File: src/rtl/eth_arbi_pkg.sv
// Shared types and default constants for the GMII transmit arbiter.
package eth_arbi_pkg;

  typedef enum logic [1:0] {
    IDLE  = 2'd0,
    GRANT = 2'd1,
    XMIT  = 2'd2,
    IFG   = 2'd3
  } arb_state_t;

  localparam int ETH_IFG_CYCLES = 12;
  localparam int ETH_MAX_FRAME  = 1534;

  function automatic int max_int(input int a, input int b);
    if (a > b) begin
      return a;
    end else begin
      return b;
    end
  endfunction

endpackage

File: src/rtl/gmii_tx_rr_pick.sv
// Combinational rotating-priority encoder: the search starts at ptr and wraps.
module gmii_tx_rr_pick
  import eth_arbi_pkg::*;
#(
  parameter int NUM_REQ = 2,
  parameter int IDX_W   = $clog2(NUM_REQ)
) (
  input  logic [NUM_REQ-1:0] req,
  input  logic [IDX_W-1:0]   ptr,
  output logic [NUM_REQ-1:0] win,
  output logic [IDX_W-1:0]   win_idx,
  output logic               any
);

  logic [IDX_W-1:0] cand_s;

  function automatic logic [IDX_W-1:0] wrap_add(input logic [IDX_W-1:0] base, input int off);
    int sum;
    sum = int'(base) + off;
    if (sum >= NUM_REQ) begin
      sum = sum - NUM_REQ;
    end else begin
      sum = sum;
    end
    return sum[IDX_W-1:0];
  endfunction

  // first requester found walking upward from ptr wins
  always_comb begin
    win     = '0;
    win_idx = '0;
    any     = 1'b0;
    cand_s  = '0;
    for (int i = 0; i < NUM_REQ; i++) begin
      cand_s = wrap_add(ptr, i);
      if (!any && req[cand_s]) begin
        any          = 1'b1;
        win_idx      = cand_s;
        win[cand_s]  = 1'b1;
      end else begin
        any = any;
      end
    end
  end

endmodule

File: src/rtl/gmii_tx_arbiter.sv
// Frame-granular round-robin arbiter for the shared GMII transmit port,
// with inter-frame gap, start timeout and oversize truncation.
module gmii_tx_arbiter
  import eth_arbi_pkg::*;
#(
  parameter int NUM_REQ       = 2,
  parameter int IFG_CYCLES    = ETH_IFG_CYCLES,
  parameter int START_TIMEOUT = 16,
  parameter int MAX_LEN       = ETH_MAX_FRAME
) (
  input  logic                 clk,
  input  logic                 rst,
  input  logic                 link,
  input  logic [NUM_REQ-1:0]   req,
  output logic [NUM_REQ-1:0]   gnt,
  input  logic [NUM_REQ-1:0]   src_en,
  input  logic [8*NUM_REQ-1:0] src_txd,
  output logic                 gmii_tx_en,
  output logic [7:0]           gmii_txd,
  output logic                 busy,
  output logic                 err_timeout,
  output logic                 err_oversize
);

  localparam int IDX_W = $clog2(NUM_REQ);
  localparam int LEN_W = $clog2(MAX_LEN + 1);
  localparam int CNT_W = $clog2(max_int(IFG_CYCLES, START_TIMEOUT) + 1);

  arb_state_t         state_r, state_s;
  logic [IDX_W-1:0]   sel_r, sel_s;
  logic [IDX_W-1:0]   ptr_r, ptr_s, ptr_adv_s;
  logic [CNT_W-1:0]   cnt_r, cnt_s;
  logic [LEN_W-1:0]   len_r, len_s;
  logic [NUM_REQ-1:0] gnt_s;
  logic               tx_en_s;
  logic [7:0]         txd_s;
  logic               err_to_s, err_ov_s;
  logic               cur_en_s;
  logic [7:0]         cur_txd_s;
  logic [NUM_REQ-1:0] pick_win_s;
  logic [IDX_W-1:0]   pick_idx_s;
  logic               pick_any_s;

  gmii_tx_rr_pick #(
    .NUM_REQ (NUM_REQ),
    .IDX_W   (IDX_W)
  ) u_pick (
    .req     (req),
    .ptr     (ptr_r),
    .win     (pick_win_s),
    .win_idx (pick_idx_s),
    .any     (pick_any_s)
  );

  // next-state, grant, datapath and error-pulse decode
  always_comb begin
    state_s   = state_r;
    sel_s     = sel_r;
    ptr_s     = ptr_r;
    cnt_s     = cnt_r;
    len_s     = len_r;
    gnt_s     = gnt;
    tx_en_s   = 1'b0;
    txd_s     = 8'h00;
    err_to_s  = 1'b0;
    err_ov_s  = 1'b0;
    cur_en_s  = src_en[sel_r];
    cur_txd_s = src_txd[{sel_r, 3'b000} +: 8];
    if (sel_r == IDX_W'(NUM_REQ - 1)) begin
      ptr_adv_s = '0;
    end else begin
      ptr_adv_s = sel_r + IDX_W'(1);
    end

    // link loss abandons everything without touching ptr or raising errors
    if (!link) begin
      state_s = IDLE;
      gnt_s   = '0;
      cnt_s   = '0;
      len_s   = '0;
    end else begin
      case (state_r)
        IDLE: begin
          if (pick_any_s) begin
            gnt_s   = pick_win_s;
            sel_s   = pick_idx_s;
            cnt_s   = '0;
            state_s = GRANT;
          end else begin
            gnt_s = '0;
          end
        end
        GRANT: begin
          if (cur_en_s) begin
            tx_en_s = 1'b1;
            txd_s   = cur_txd_s;
            len_s   = '0;
            state_s = XMIT;
          end else if (cnt_r == CNT_W'(START_TIMEOUT)) begin
            gnt_s    = '0;
            err_to_s = 1'b1;
            ptr_s    = ptr_adv_s;
            cnt_s    = '0;
            state_s  = IFG;
          end else begin
            cnt_s = cnt_r + CNT_W'(1);
          end
        end
        XMIT: begin
          // len_r counts bytes forwarded after the first one taken in GRANT
          if (!cur_en_s) begin
            gnt_s   = '0;
            ptr_s   = ptr_adv_s;
            cnt_s   = '0;
            state_s = IFG;
          end else if (len_r == LEN_W'(MAX_LEN - 1)) begin
            gnt_s    = '0;
            err_ov_s = 1'b1;
            ptr_s    = ptr_adv_s;
            cnt_s    = '0;
            state_s  = IFG;
          end else begin
            tx_en_s = 1'b1;
            txd_s   = cur_txd_s;
            len_s   = len_r + LEN_W'(1);
          end
        end
        IFG: begin
          if (cnt_r == CNT_W'(IFG_CYCLES - 1)) begin
            cnt_s   = '0;
            state_s = IDLE;
          end else begin
            cnt_s = cnt_r + CNT_W'(1);
          end
        end
        default: begin
          state_s = IDLE;
          gnt_s   = '0;
          cnt_s   = '0;
          len_s   = '0;
        end
      endcase
    end
  end

  // state and registered outputs
  always_ff @(posedge clk or posedge rst) begin
    if (rst) begin
      state_r      <= IDLE;
      sel_r        <= '0;
      ptr_r        <= '0;
      cnt_r        <= '0;
      len_r        <= '0;
      gnt          <= '0;
      gmii_tx_en   <= 1'b0;
      gmii_txd     <= 8'h00;
      busy         <= 1'b0;
      err_timeout  <= 1'b0;
      err_oversize <= 1'b0;
    end else begin
      state_r      <= state_s;
      sel_r        <= sel_s;
      ptr_r        <= ptr_s;
      cnt_r        <= cnt_s;
      len_r        <= len_s;
      gnt          <= gnt_s;
      gmii_tx_en   <= tx_en_s;
      gmii_txd     <= txd_s;
      busy         <= (state_s != IDLE);
      err_timeout  <= err_to_s;
      err_oversize <= err_ov_s;
    end
  end

endmodule
File: config.mk
export PLATFORM = ihp-sg13g2
export DESIGN_NAME = gmii_tx_arbiter
export DESIGN_NICKNAME = d
export VERILOG_FILES = /design/src/rtl/eth_arbi_pkg.sv /design/src/rtl/gmii_tx_rr_pick.sv /design/src/rtl/gmii_tx_arbiter.sv
export SDC_FILE = /design/constraint.sdc
export NUM_CORES = 1
export LEC_CHECK = 0
export BUFFER_PORTS_ARGS = -buffer_cell sg13g2_buf_2
export CORE_MARGIN = 18
export CORE_UTILIZATION = 30
export DETAILED_ROUTE_END_ITERATION = 8
export SYNTH_ARGS = -nofsm -noshare
export SYNTH_HDL_FRONTEND = slang
export SYNTH_SLANG_ARGS = --single-unit
File: constraint.sdc
create_clock -name clk -period 1.3 [get_ports clk]
set_input_delay 0 -clock clk [delete_from_list [all_inputs] [get_ports clk]]
set_output_delay 0 -clock clk [all_outputs]
set_load 0.005 [all_outputs]
; After elaboration in Yosys (flattened, before gate mapping)
; Index checks and enable logic that the tools add are counted.
[word_totals]
register_bits = 34
in_bits = 23
output_inout_bits = 14
wordCells = 126
[classes]
addsub = 6
order_cmp = 7
n_eq_ne = 18
shift = 1
muxes = 70
bitwise = 1
reduce_logical = 12
[op_table]
columns = cell, n
row1 = 2-to-1 mux 11 bit, 4
row2 = 2-to-1 mux 5 bit, 7
row3 = 2-to-1 mux 8 bit, 4
row4 = 2-to-1 mux 1 bit, 31
row5 = 2-to-1 mux 2 bit, 15
row6 = one-hot mux 11 bit (2 select lines), 1
row7 = "!= test 3 bit, second input constant", 7
row8 = one-hot mux 5 bit (4 select lines), 1
row9 = one-hot mux 8 bit (2 select lines), 1
row10 = variable part select 16 x 5 -> 8 bit, 1
row11 = "adder 11 x 1 -> 11 bit, second input constant", 1
row12 = "== test 11 bit, second input constant", 1
row13 = one-hot mux 2 bit (4 select lines), 1
row14 = AND reduction 4 bit, 2
row15 = "< comparator 1 x 2 -> 1 bit, second input constant", 3
row16 = one-hot mux 2 bit (3 select lines), 1
row17 = AND reduction 3 bit, 2
row18 = "adder 5 x 1 -> 5 bit, second input constant", 1
row19 = "== test 5 x 4 -> 1 bit, second input constant", 1
row20 = "== test 5 bit, second input constant", 1
row21 = AND reduction 5 bit, 1
row22 = "== test 2 bit, second input constant", 2
row23 = "!= test 2 bit, second input constant", 2
row24 = "!= test 4 x 1 -> 1 bit, second input constant", 1
row25 = 16 further kinds, 23

; Logic depth before layout (Yosys ltp)
; Gate-level depths: netlist (run 1).
[logic_depth]
depth_word = 12
depth_mapped = 7
ltp_nobuf = 6

; Hierarchy
; Synthesis (run 1) repeated with hierarchy kept, for this count alone.
[hier_totals]
cells_unflattened = 219
hier_area_um2 = 3400.1
[modules_own_cells]
columns = module, n_inst, cells_per_inst, area_each_um2, seq_area_each_um2
row1 = gmii_tx_arbiter, 1, 213, 3351.1, 1665.6
row2 = gmii_tx_rr_pick, 1, 6, 49.0, 0.0

; Least setup slack after synthesis (run 1)
; No wires, ideal clock.
[synth_path]
kind = reg-to-reg
start = reg len_r[5]
end = reg len_r[3]
setup_time_ns = 0.119
arrival_ns = 0.963
t_required_ns = 1.181
setup_slack_ns = 0.218
stages_incl_launch_ff = 6
n_path_buf = 0
period_less_slack_ns = 1.082
cell_sequence = dfrbpq_1 > nand4_1 > nor4_2 > a21o_1 > nor3_1 > a21o_1
[synth_between]
elab_chain_cells = 3
[synth_lines]
columns = item, line_no
row1 = "start, declared", gmii_tx_arbiter.sv:33  ; logic [LEN_W-1:0] len_r, len_s;
row2 = "start signal, assigned", gmii_tx_arbiter.sv:165  ; len_r <= len_s;
row3 = == test 11 bit, gmii_tx_arbiter.sv:116  ; end else if (len_r == LEN_W'(MAX_LEN - 1)) begin
row4 = != test 3 bit (no line), --
row5 = AND reduction 4 bit (no line), --
; No other way between the ends.
; A chain may end at the register's enable or synchronous reset.

; Worst setup path after layout (run 1)
[layout_path]
start = reg sel_r
end = reg gmii_txd[4]
[layout_between]
elab_chain_cells = 5
elab_cells_between_ends = 8
classes_between = shift: 1 / mux: 7
[layout_lines]
columns = item, line_no
row1 = "start, declared", gmii_tx_arbiter.sv:30  ; logic [IDX_W-1:0] sel_r, sel_s;
row2 = "start signal, assigned", gmii_tx_arbiter.sv:162  ; sel_r <= sel_s;
row3 = variable part select 16 x 5 -> 8 bit / 2-to-1 mux 1 bit (equally long branches), "gmii_tx_arbiter.sv:68, gmii_tx_arbiter.sv:67"
row4 = 2-to-1 mux 8 bit / 2-to-1 mux 1 bit (equally long branches), "gmii_tx_arbiter.sv:116, gmii_tx_arbiter.sv:67"
row5 = 2-to-1 mux 8 bit (on tied branches), "gmii_tx_arbiter.sv:111, gmii_tx_arbiter.sv:94"
row6 = one-hot mux 8 bit (2 select lines) (*), gmii_tx_arbiter.sv:82  ; case (state_r)
row7 = 2-to-1 mux 8 bit (*), gmii_tx_arbiter.sv:76  ; if (!link) begin
row8 = named net txd_s[4], gmii_tx_arbiter.sv:36  ; logic [7:0] txd_s;
row9 = "end signal, assigned", gmii_tx_arbiter.sv:168  ; gmii_txd <= txd_s;
row10 = "end, declared", gmii_tx_arbiter.sv:19  ; output logic [7:0] gmii_txd,
; Mark *: on every way through the listed nets, which the timed path passes. The rest lies on a longest branch. The select of a mux whose other input is x is not followed.

==> impl_results.md, run 1 <==
* VDD IR-drop max at between 7 and 8 mV
* Tapcell Cnt at 0
* Number of global-route vias before repair at 1729
* Simple-gate area share of the yosys netlist at 27.9%
* Detail Placement HPWL at 5050 microns
* Status: finished clean
* Endpoints failing hold at 0
* Hold Path Class: input port to flop
* Pwr Total at 2.80 mW
* Xor/xnor share of the synthesized area at less than 1%
* Ranking of synthesized cells by area: dfrbpq_1, o21ai_1, a21oi_1
* Relative max-transition margin at ~88%
* Row cnt at 27
* Most common library cells after synthesis: dfrbpq_1, o21ai_1, nor2_1
* Mapped Nets at 245
* Mapped Cells at 222
* Crit. End Element: flop
* Cell Area, Synth at between 0.003 and 0.004 sq mm
* Post-Place Cells at 267
* DRT Wirelength at 6700 microns
* CTS tree: done
* Max-cap violation count at 0
* P_leak at about 430 nW
* H-tree levels at 3
* Critical path required time at 1.41 ns
* Post-DRT Antenna Nets at 0
* Clk buf depth at 2
* Via count at 1812
* Period Utilization, post-route at 91.8%
* Router iterations before antenna repair at 4
* Minimum clock period at about 1.2 ns
* I/O pin count at 37
* Setup TNS at 0 ns
* Starting Density at 31.4%
* Multi-input logic area at 0.00156 sq mm
* RSZ-0062 raised after global routing: no
* Area after DPL at 0.00376 sq mm
* Seq/Total Area, Yosys at 49.2%
* Largest family of logic cells by synthesized area: simple AND/OR/NAND/NOR gates
* Worst EP arrival at 1.30 ns
* Yosys top cell area share at 49.2%
* Clock latency on the worst-skew pair at 0.22 ns
* DRC at 0
* Ratio of cells with drive above 1 in the final layout at 17.7%
* Primary FF master, synth: dfrbpq_1
* YS warnings at 1
* Compound-gate portion of the synthesized area at 16.7%
* Avg Vias per Cell at 5.94
* Synth unique cells at 30
* Initial antenna violation count at 0
* Mux contribution to synthesized area at under 10%
* Seq cells post-synth at 34
* Initial DRC count at 93
* # clock sinks at 34
* Slew Viols, Final at 0
* Number of diodes at 0
* Routed wire per std cell at ~22 microns
* Slew @ Worst Pin at 0.299 ns
* Max-fanout violation count at 0
* Global-route usage over all layers at 4.79%
* Setup Viol. Count Final at 0
* Global route overflow at 0
* Chip Width at 142 microns
* Worst-path clk slew at about 0.04 ns
* Die area at 0.0202 sq mm
* # fillers at 672
* Most numerous cell in the Yosys netlist: dfrbpq_1
* Dominant cell type by area after synthesis: dfrbpq_1
* CTS Root Cell: buf_4
* Clock Skew at roughly 0.0019 ns
* Pin count of the biggest net entering global routing at 9
* CP max FO at 7
* Chip height at 142 microns
* PD cells at 660 mW/mm^2
* Syn_area_per_cell at between 15 and 20 sq um
* FMAX at 838 MHz
* Cts bufs inserted at 9
* Register Area at 0.00167 sq mm
* Area delta synth->final at 25.1%
* Cell area after layout at 0.00424 sq mm
* Global-route wire length before repair at 10500 microns
* IO Port Bufs at 36
* CP Class: flop to flop
* CORE AREA at 0.0108 sq mm
* Post-Layout Cell Count at a little over 300
* Nets at between 300 and 400
* Critical Path Source Type: flop
* Routability cong. at 0.436
sequential cells by signal (all words and copies together), names as in the netlist:
register and cells:
err_timeout 1, gmii_tx_en 1, state_r 2, cnt_r 5, err_oversize 1, gmii_txd 8
sel_r 1, len_r 11, busy 1, ptr_r 1, gnt 2
area by class of cell:
class,instances,area share [%]
Inverter,16,2.10
Sequential cell,34,39.3
Multi-Input combinational cell,165,36.8
Timing Repair Buffer,75,17.9
Clock buffer,9,3.08
Clock inverter,6,0.771
layer usage:
layer   track usage [%]  routed length [microns]
Metal5                0                        0
Metal4                0                      265
Metal3             6.84                     2810
Metal2             13.0                     3620
worst paths after layout:
| check | slack, ns | cells past startpoint | startpoint | end |
|---|---|---|---|---|
| worst min register to register | 0.31 | 2 | gnt[1] | gnt[1] |
| worst max-delay path | 0.11 | 6 | sel_r | gmii_txd[4] |
| max in group asynchronous | 0.90 | 3 | rst | len_r[2] |
| worst max register to register | 0.11 | 6 | sel_r | gmii_txd[4] |
| min in group asynchronous | 0.10 | 2 | rst | err_oversize |
| worst min-delay path | 0.01 | 4 | src_txd[13] | gmii_txd[5] |
critical path: stages, from the launching register on:
cell and delay, ns:
dfrbpq_1 0.19, buf_1 0.14, inv_1 0.09, buf_2 0.12, a21oi_1 0.09, dlygate4sd3_1 0.40, nor2_1 0.03
power by group:
group	internal [mW]	switching [mW]
logic	0.336	0.332
registers	1.57	0.0495
clock network	0.267	0.246
total	2.17	0.627
layout by cell type (no fill, tap or decap), drive strengths merged, types with 7 or more instances in the layout:
cell         netlist  routed
dlygate4sd3        0      16
nor3               7       7
dfrbpq            34      34
nor2              21      21
and2              15      15
o21ai             28      28
inv               16      22
nand2b             7       7
a21oi             19      19
nand3             12      12
buf                7      68
nand2             19      19
what timing repair did:
action,4_1_cts,5_1_grt
setup buffers,0,7
hold buffers,16,0
hold endpoints to repair,11,0
gates resized for setup,0,1
endpoints found under the setup margin,0,23
cell families (layout without fill, tap and decap cells):
kind of cell | count (synthesis) | after routing
XOR/XNOR | 1 | 1
AO/OA/AOI/OAI | 58 | 58
AND/OR/NAND/NOR | 104 | 104
multiplexers | 2 | 2
buffers and inverters | 23 | 106
flip-flops | 34 | 34
stage by stage:
stage	utilization, %	hold slack [ns]	worst slack [ns]
after floorplan	-	0.111	0.218
after global placement	34.9	0.195	0.0719
after detailed placement	34.9	0.195	0.0292
after CTS	38.8	0.0000280	0.0227
after global routing	39.3	0.00277	0.00382
final	39.3	0.0120	0.106
No activity file was read; power rests on OpenSTA's default activity.
==> run 2, diff against run 1 <==
CORE_UTILIZATION = 56   (was 30)
PLACE_DENSITY = 0.82   (was not set)
==> impl_results.md, run 2 (synthesis gave the netlist of run 1 again) <==
* Status: finished clean
* CTS Root Cell: buf_4
* Initial antenna violation count at 0
* DRT Wirelength at 6520 microns
* Detail Placement HPWL at 4740 microns
* Period Utilization, post-route at 93.0%
* Slew @ Worst Pin at 0.273 ns
* Post-DRT Antenna Nets at 0
* Die area at 0.0129 sq mm
* PD cells at about 660 mW/mm^2
* Hold Path Class: input port to flop
* Router iterations before antenna repair at 4
* I/O pin count at 37
* Global route overflow at 0
* Avg Vias per Cell at between 6 and 7
* Chip Width at 114 microns
* Worst-path clk slew at 0.04 ns
* CP Class: flop to flop
* CTS tree: done
* # clock sinks at 34
* DRC at 0
* Relative max-transition margin at 89.1%
* Routability cong. at ~0.44
* Pin count of the biggest net entering global routing at 9
* Ratio of cells with drive above 1 in the final layout at 18.2%
* Critical Path Source Type: flop
* CP max FO at 7
* Most flops, register: len_r
* P_leak at 129 nW
* IO Port Bufs at 36
* H-tree levels at 3
* Chip height at 114 microns
* Most frequent cells in the layout: buf_2, dfrbpq_1, o21ai_1
* Critical path required time at 1.39 ns
* Largest registers: len_r: 11 flops, gmii_txd: 8 flops, cnt_r: 5 flops
* Setup TNS at 0 ns
* Initial DRC count at 150
* Slew Viols, Final at 0
* Routed wire per std cell at 22.0 microns
* Crit. End Element: flop
* Row cnt at 20
* Worst EP arrival at 1.29 ns
* Minimum clock period at 1.21 ns
* Commonest non-fill, non-tap cell in the layout: buf_2
* Starting Density at 58.0%
* RSZ-0062 raised after global routing: no
* Clock latency on the worst-skew pair at about 0.22 ns
* Max-fanout violation count at 0
* Endpoints failing hold at 0
* Clk buf depth at 2
* Nets at 315
* Global-route usage over all layers at between 7 and 8%
* Number of global-route vias before repair at between 1500 and 2000
* Tapcell Cnt at 0
* Area delta synth->final at 22.0%
* Setup Viol. Count Final at 0
* CORE AREA at 0.00584 sq mm
* Via count at 1782
* Max-cap violation count at 0
* Max reg flops at 11
* VDD IR-drop max at ~3.2 mV
* Cts bufs inserted at 9
* Global-route wire length before repair at 10500 microns
* Clock Skew at 0.00407 ns
* Number of diodes at 0
* Pwr Total at ~2.7 mW
* FMAX at 827 MHz
## run 2: cell count changes in the layout (fill, tap and decap cells not counted)
cell           change
dlygate4sd3_1      -5
buf_4              +1
buf_2              -1
buf_1              -4
## run 2: path summary, 6_finish.rpt
kind,start,endpoint,slack (ns),cells after the start
setup / recovery,len_r[0],ptr_r,0.09,5
hold / removal,src_txd[15],gmii_txd[7],0.01,4
setup reg to reg,len_r[0],ptr_r,0.09,5
hold reg to reg,gnt[1],gnt[1],0.30,2
max in group asynchronous,rst,gmii_txd[6],0.89,3
min in group asynchronous,rst,err_oversize,0.12,2
## run 2: worst max-delay path, stage by stage (launching register included)
cell      delay [ns]
dfrbpq_1        0.25
nand2b_1        0.18
nor4_1          0.17
a21o_1          0.25
nand3_1         0.12
a22oi_1         0.11
## run 2: layout make-up
cell class / instances / area, sq um
Fill cell: 284 / 1710
Timing Repair Buffer: 66 / 653
Clock inverter: 6 / 32.7
Sequential cell: 34 / 1670
Multi-Input combinational cell: 165 / 1560
Clock buffer: 9 / 131
Inverter: 16 / 88.9
## run 2: power breakdown
part	total [mW]	switching [mW]	internal, mW
clock	0.518	0.251	0.267
sequential	1.61	0.0453	1.56
combinational	0.603	0.330	0.272
## run 2: through the flow
step | setup WS (ns) | hold slack [ns] | util (%) | std cells | cell area, sq um
6_report | 0.0914 | 0.0135 | 70.7 | 296 | 4130
5_1_grt | 0.00176 | 0.00138 | 70.7 | 296 | 4130
4_1_cts | 0.0307 | 0.00145 | 70.3 | 294 | 4110
3_5_place_dp | 0.0413 | 0.195 | 64.4 | 268 | 3760
3_3_place_gp | 0.0691 | 0.194 | 64.4 | 268 | 3760
2_1_floorplan | 0.218 | 0.111 | - | 222 | 3390
## run 2: layer usage
| metal | up-vias | wire length (microns) | GRT usage (%) |
|---|---|---|---|
| Metal1 | 938 | - | - |
| Metal2 | 802 | 3610 | 19.8 |
| Metal3 | 42 | 2760 | 11.0 |
| Metal4 | 0 | 151 | 0 |
| Metal5 | - | 0 | 0 |
## run 2: repair_timing
item,CTS,global route
hold buffers,11,0
hold endpoints to repair,9,0
setup buffers,0,2
setup endpoints to repair,0,25
resized for setup,0,1
